<file path="config.mk">
export PLATFORM = asap7
export DESIGN_NAME = issue_arbiter
export DESIGN_NICKNAME = d
export VERILOG_FILES = /design/src/rtl/issue_arbiter_pkg.sv /design/src/rtl/issue_arbiter_rr_priority_picker.sv /design/src/rtl/issue_arbiter.sv
export SDC_FILE = /design/constraint.sdc
export NUM_CORES = 1
export LEC_CHECK = 0
export ABC_AREA = 1
export BUFFER_PORTS_ARGS = -buffer_cell BUFx4_ASAP7_75t_R
export CAP_MARGIN = 20
export CORE_MARGIN = 1.5
export CORE_UTILIZATION = 29
export CORNER = WC
export CTS_BUF_LIST = BUFx8_ASAP7_75t_R
export DETAILED_ROUTE_END_ITERATION = 10
export GPL_ROUTABILITY_DRIVEN = 0
export GPL_TIMING_DRIVEN = 0
export PLACE_DENSITY = 0.5
export REMOVE_ABC_BUFFERS = 1
export SETUP_SLACK_MARGIN = 20.0
export SYNTH_ARGS = -nofsm -noshare
export SYNTH_HDL_FRONTEND = slang
export SYNTH_SLANG_ARGS = --single-unit
export TNS_END_PERCENT = 20
</file>
<file path="constraint.sdc">
# times in ps, capacitances in fF
create_clock -name clk -period 400 [get_ports clk]
set_input_delay 0 -clock clk [delete_from_list [all_inputs] [get_ports clk]]
set_output_delay 0 -clock clk [all_outputs]
set_load 1 [all_outputs]
</file>
<file path="src/rtl/issue_arbiter_pkg.sv">
// ============================================================================
// Module      : issue_arbiter_pkg
// Description : Shared scheduler types and constants for the issue arbiter.
// Revision    : 1.0 - initial release
// ============================================================================
`default_nettype none

package issue_arbiter_pkg;

   localparam int REQ_NUM_DEFAULT  = 2;
   localparam int ISSUE_BASE_W     = 56;
   localparam int ISSUE_OPT_W      = 8;
   localparam int ISSUE_PAYLOAD_W  = ISSUE_BASE_W + ISSUE_OPT_W;

   typedef struct packed {
      logic [ISSUE_BASE_W-1:0] base;
      logic [ISSUE_OPT_W-1:0]  opt;
   } issue_payload_t;

   // Index width for n requesters; a single requester still needs one bit.
   function automatic int src_width(input int n);
      return (n > 1) ? $clog2(n) : 1;
   endfunction

endpackage

`default_nettype wire

</file>
<file path="src/rtl/issue_arbiter_rr_priority_picker.sv">
// ============================================================================
// Module      : rr_priority_picker
// Description : Combinational search for the first set request at or above
//               the pointer, wrapping around; one-hot grant plus index.
// Revision    : 1.0 - initial release
// ============================================================================
`default_nettype none

module rr_priority_picker
   import issue_arbiter_pkg::*;
#(
   parameter int N     = REQ_NUM_DEFAULT,
   parameter int IDX_W = src_width(N)
) (
   input  logic [N-1:0]     req_i,
   input  logic [IDX_W-1:0] ptr_i,
   output logic [N-1:0]     gnt_o,
   output logic [IDX_W-1:0] idx_o,
   output logic             any_o
);

   int pos;

   always_comb begin
      gnt_o = '0;
      idx_o = '0;
      any_o = 1'b0;
      pos   = 0;
      for (int off = 0; off < N; off++) begin
         pos = int'(ptr_i) + off;
         if (pos >= N) begin
            pos = pos - N;
         end
         if (!any_o && req_i[pos]) begin
            any_o      = 1'b1;
            gnt_o[pos] = 1'b1;
            idx_o      = IDX_W'(pos);
         end
      end
   end

endmodule

`default_nettype wire

</file>
<file path="src/rtl/issue_arbiter.sv">
// ============================================================================
// Module      : issue_arbiter
// Description : Arbitrates reservation-station issue ports into a one-entry
//               issue register feeding a single functional unit.
//               ISSUE_ARB_ROUND_ROBIN_EN selects round-robin over fixed priority.
// Revision    : 1.0 - initial release
// ============================================================================
`default_nettype none

module issue_arbiter
   import issue_arbiter_pkg::*;
#(
   parameter  int REQ_NUM    = REQ_NUM_DEFAULT,
   parameter  int DATA_WIDTH = ISSUE_PAYLOAD_W,
   localparam int SRC_W      = src_width(REQ_NUM)
) (
   input  logic                                clk,
   input  logic                                rst_n,
   input  logic                                flush_i,
   input  logic [REQ_NUM-1:0]                  req_valid_i,
   input  logic [REQ_NUM-1:0][DATA_WIDTH-1:0]  req_data_i,
   output logic [REQ_NUM-1:0]                  req_ready_o,
   input  logic                                fu_ready_i,
   output logic                                issue_valid_o,
   output logic [DATA_WIDTH-1:0]               issue_data_o,
   output logic [SRC_W-1:0]                    issue_src_o
);

   logic                  valid_q, valid_d;
   logic [DATA_WIDTH-1:0] data_q,  data_d;
   logic [SRC_W-1:0]      src_q,   src_d;
   logic [SRC_W-1:0]      ptr;

   logic                  drain;
   logic                  slot_free;
   logic                  grant_any;
   logic [REQ_NUM-1:0]    pick_gnt;
   logic [SRC_W-1:0]      pick_idx;
   logic                  pick_any;

   rr_priority_picker #(
      .N     (REQ_NUM),
      .IDX_W (SRC_W)
   ) u_picker (
      .req_i (req_valid_i),
      .ptr_i (ptr),
      .gnt_o (pick_gnt),
      .idx_o (pick_idx),
      .any_o (pick_any)
   );

   assign issue_valid_o = valid_q & ~flush_i;
   assign issue_data_o  = data_q;
   assign issue_src_o   = src_q;
   assign drain         = issue_valid_o & fu_ready_i;
   assign slot_free     = ~valid_q | drain;
   assign grant_any     = slot_free & ~flush_i & pick_any;
   assign req_ready_o   = grant_any ? pick_gnt : '0;

   always_comb begin
      valid_d = valid_q;
      data_d  = data_q;
      src_d   = src_q;
      if (flush_i) begin
         valid_d = 1'b0;
      end else if (grant_any) begin
         valid_d = 1'b1;
         data_d  = req_data_i[pick_idx];
         src_d   = pick_idx;
      end else if (drain) begin
         valid_d = 1'b0;
      end
   end

   always_ff @(posedge clk) begin
      if (!rst_n) begin
         valid_q <= 1'b0;
         data_q  <= '0;
         src_q   <= '0;
      end else begin
         valid_q <= valid_d;
         data_q  <= data_d;
         src_q   <= src_d;
      end
   end

`ifdef ISSUE_ARB_ROUND_ROBIN_EN
   logic [SRC_W-1:0] ptr_q, ptr_d;

   // Pointer moves just past the winner so it gets lowest priority next time.
   always_comb begin
      ptr_d = ptr_q;
      if (flush_i) begin
         ptr_d = '0;
      end else if (grant_any) begin
         ptr_d = (pick_idx == SRC_W'(REQ_NUM - 1)) ? '0 : pick_idx + 1'b1;
      end
   end

   always_ff @(posedge clk) begin
      if (!rst_n) begin
         ptr_q <= '0;
      end else begin
         ptr_q <= ptr_d;
      end
   end

   assign ptr = ptr_q;
`else
   assign ptr = '0;
`endif

endmodule

`default_nettype wire
</file>
==> flow_summary.yaml <==
power:
  maximum_vdd_ir_drop_mv: 1.454
  power_density_nw_per_um2: 4448
  p_leak_nw: 1368
  p_total_mw: 0.5002
worst_hold_path:
  hold_class: "input pin to flop"
global_route:
  grt_start_max_net_pins: 67
  gr-usage-all-layers: 0.06321
  grt_pass1_vias: 6380
  global_route_congestion_overflow_total: 0
  grt_first_pass_wirelength_mm: 3.054
run_status:
  status: "finished, final reports clean"
synthesis:
  yosys.area.top_type_share: 0.2517
  yosys_warnings: 1
  dominantRegCellSynth: "DFFHQNx1"
  synth.top_cells.by_area: "DFFHQNx1, OAI21x1, NOR2x1"
  postSynthRegisterBits: 66
  mappedNetlistArea_um2: 76.47
  seq_area_frac_synth: 0.2517
  ys_async_sr_fraction: 0
  post_synth.cell_area_avg_um2: 0.1169
  post_synth_inst_count: 654
  ys_types: 15
  netlist.top_cell.by_area: "DFFHQNx1"
  synth.cells.most_frequent: "NOR2x1, OAI21x1, NAND2x1"
  synth.most_common_cell: "NOR2x1"
setup_path:
  crit_path_frequent_cell: "BUFx12f"
  worstSetupEndpointType: "flop"
  criticalPathCategory: "input pin to flop"
  worst_setup_path_start_kind: "input pin"
  critical-path-slowest-cell: "BUFx24"
  critPathBufInv: 8
  slowest_stage_delay_on_critical_path_ps: 52
  worstPathRequired_ps: 454
  critical_path.top_delay_family: "buffers and inverters"
  worst-path-max-fanout: 30
  worstPathCellList: "BUFx5 -> BUFx24 -> NOR2x2 -> BUFx6f -> BUFx12f -> INVx2 -> NAND2x2 -> BUFx12f -> BUFx12f -> BUFx6f -> NOR2x1 -> NOR2x1"
  data_arrival_at_the_endpoint_of_the_critical_path_ps: 424
layout:
  fillers: 1330
  finalCoreUtilization: 0.4358
  nNetsFinal: 1075
  sequential_cell_area_um2: 19.25
  layout-drive-gt1-share: 0.3718
  diodes: 0
  multi_input_gate_area_in_the_final_layout_um2: 48.89
  synthToLayoutAreaGrowth_pct: 47.07
floorplan:
  num_rows: 59
  num_io_pins: 202
  die_w_um: 19.24
  core_region_area_um2: 258.1
  initial_core_util: 0.2963
  die_h_um: 19.24
  fp.dieArea_um2: 370.1
sta:
  timing.slew.headroom: 0.7219
  finalCritPeriodShare: 0.9241
  time_the_worst_path_needs_with_i_o_delays_and_setup_ps: 369.6
  tightestPinTransition_ps: 88.99
  fmax_mhz: 2705
  hold_viol_final: 0
  final_setup_violation_count: 0
  worst_clock_skew_ps: 3.564
  final.setup.worst_slack_ps: 30.37
  slew_viol_final: 0
  grt_setup_unrepaired: "yes"
clock_network:
  worst_skew_pair.late_latency_ps: 75
  clock_tree.root_cell: "BUFx8"
  cts_max_path_buffers: 2
  maximum_level_of_the_cts_h_tree: 3
  clock_buffers_created_by_tritoncts: 9
  clkSlewWorstSetupHoldPaths_ps: 22
  cts_tree: "done"
  cts.sink_count: 66
detailed_routing:
  drcViolationCount: 0
  initialDrtViolationCount: 39
  vias: 6071
  post_drt_via_cell_ratio: 5.717
  ant_nets: 0
  routed_len_inst_um: 1.795
  totalWireLength_mm: 1.906
  first_pass_iters: 3
placement:
  preCtsSetupSlack_ps: -125.3
  dp_hpwl_mm: 1.522
  placement.io_buffers: 201
job:
  max_cap_viol_count: 0
tightest hold or removal path, cell delays in order:
cell and delay [ps]:
BUFx4 35, NAND3x1 20, NAND2x1 14, NOR2x1 14, NOR2x1 15
area by class of cell:
cell class                      instances  share of cell area
Sequential cell                        66              0.1711
Tap cell                              118             0.03059
Multi-Input combinational cell        459              0.4347
Clock inverter                          4            0.002204
Timing Repair Buffer                  332              0.3164
Inverter                               73             0.02943
Clock buffer                           10             0.01556
kinds of logic after synthesis:
group | after synthesis | synth area share
and+or+nand+nor | 326 | 0.4364
AOI/OAI and AO/OA | 133 | 0.2029
buffers and inverters | 129 | 0.1091
DFF | 66 | 0.2517
flip-flops by register name, summed over array words and instances, names as in the netlist:
| register | count |
|---|---|
| issue_data_o | 64 |
| issue_src_o | 1 |
| valid_q | 1 |
final timing paths:
path              cells past startpoint  slack [ps]                     start                       endpoint
setup / recovery                     12          30            req_valid_i[1]  issue_data_o[55]$_SDFFE_PN0P_
hold / removal                        5           2           req_data_i[124]  issue_data_o[60]$_SDFFE_PN0P_
setup reg to reg                      8          33      valid_q$_SDFFE_PP0P_  issue_data_o[55]$_SDFFE_PN0P_
hold reg to reg                       3          94  issue_src_o$_SDFFE_PN0P_       issue_src_o$_SDFFE_PN0P_
placed cells by master, fill, tap and decap left out:
master	synthesis	final
DFFHQNx1	66	66
BUFx12f	0	9
INVx5	0	1
BUFx10	0	1
INVx1	70	71
NOR2x1	131	131
AOI21x1	2	2
OAI21x1	130	130
OA211x2	1	1
BUFx24	0	4
BUFx6f	8	8
BUFx5	0	1
INVx4	0	2
BUFx3	28	1
BUFx8	0	11
NAND3x1	65	65
BUFx16f	0	6
BUFx2	19	101
NAND2x2	1	1
INVx2	3	3
BUFx4f	0	2
NAND2x1	128	128
BUFx4	1	198
NOR2x2	1	1
through the flow:
stage | std cells | cell area (µm²) | hold WS (ps) | TNS [ps]
6_report | 1062 | 112.5 | 2.458 | 0
5_1_grt | 1062 | 112.5 | 0.8001 | 0
4_1_cts | 1052 | 111.0 | 0.1165 | 0
3_5_place_dp | 944 | 102.1 | 72.88 | -4702
3_3_place_gp | 917 | 95.32 | 71.79 | -40526
2_1_floorplan | 598 | 71.37 | 3.680 | -16192
layer usage:
layer / GRT usage / wire length (µm) / part of all wire
M6: 0 / 0 / 0
M4: 0.02684 / 165 / 0.087
M3: 0.1278 / 887 / 0.47
M2: 0.1295 / 737 / 0.39
M5: 0.02469 / 115 / 0.060
M7: 0 / 0 / 0
timing repair:
action	in CTS	in global routing
endpoints found under the setup margin	45	7
pin swaps	3	2
resized for setup	1	4
hold endpoints to repair	66	10
hold buffers	88	4
cloned	1	0
setup buffers	6	4
power by group:
part	switching, mW	internal, mW
Clock	0.0558	0.0685
Sequential	0.00977	0.171
Combinational	0.0910	0.103
Note: power is estimated with default switching activity, not from simulation.
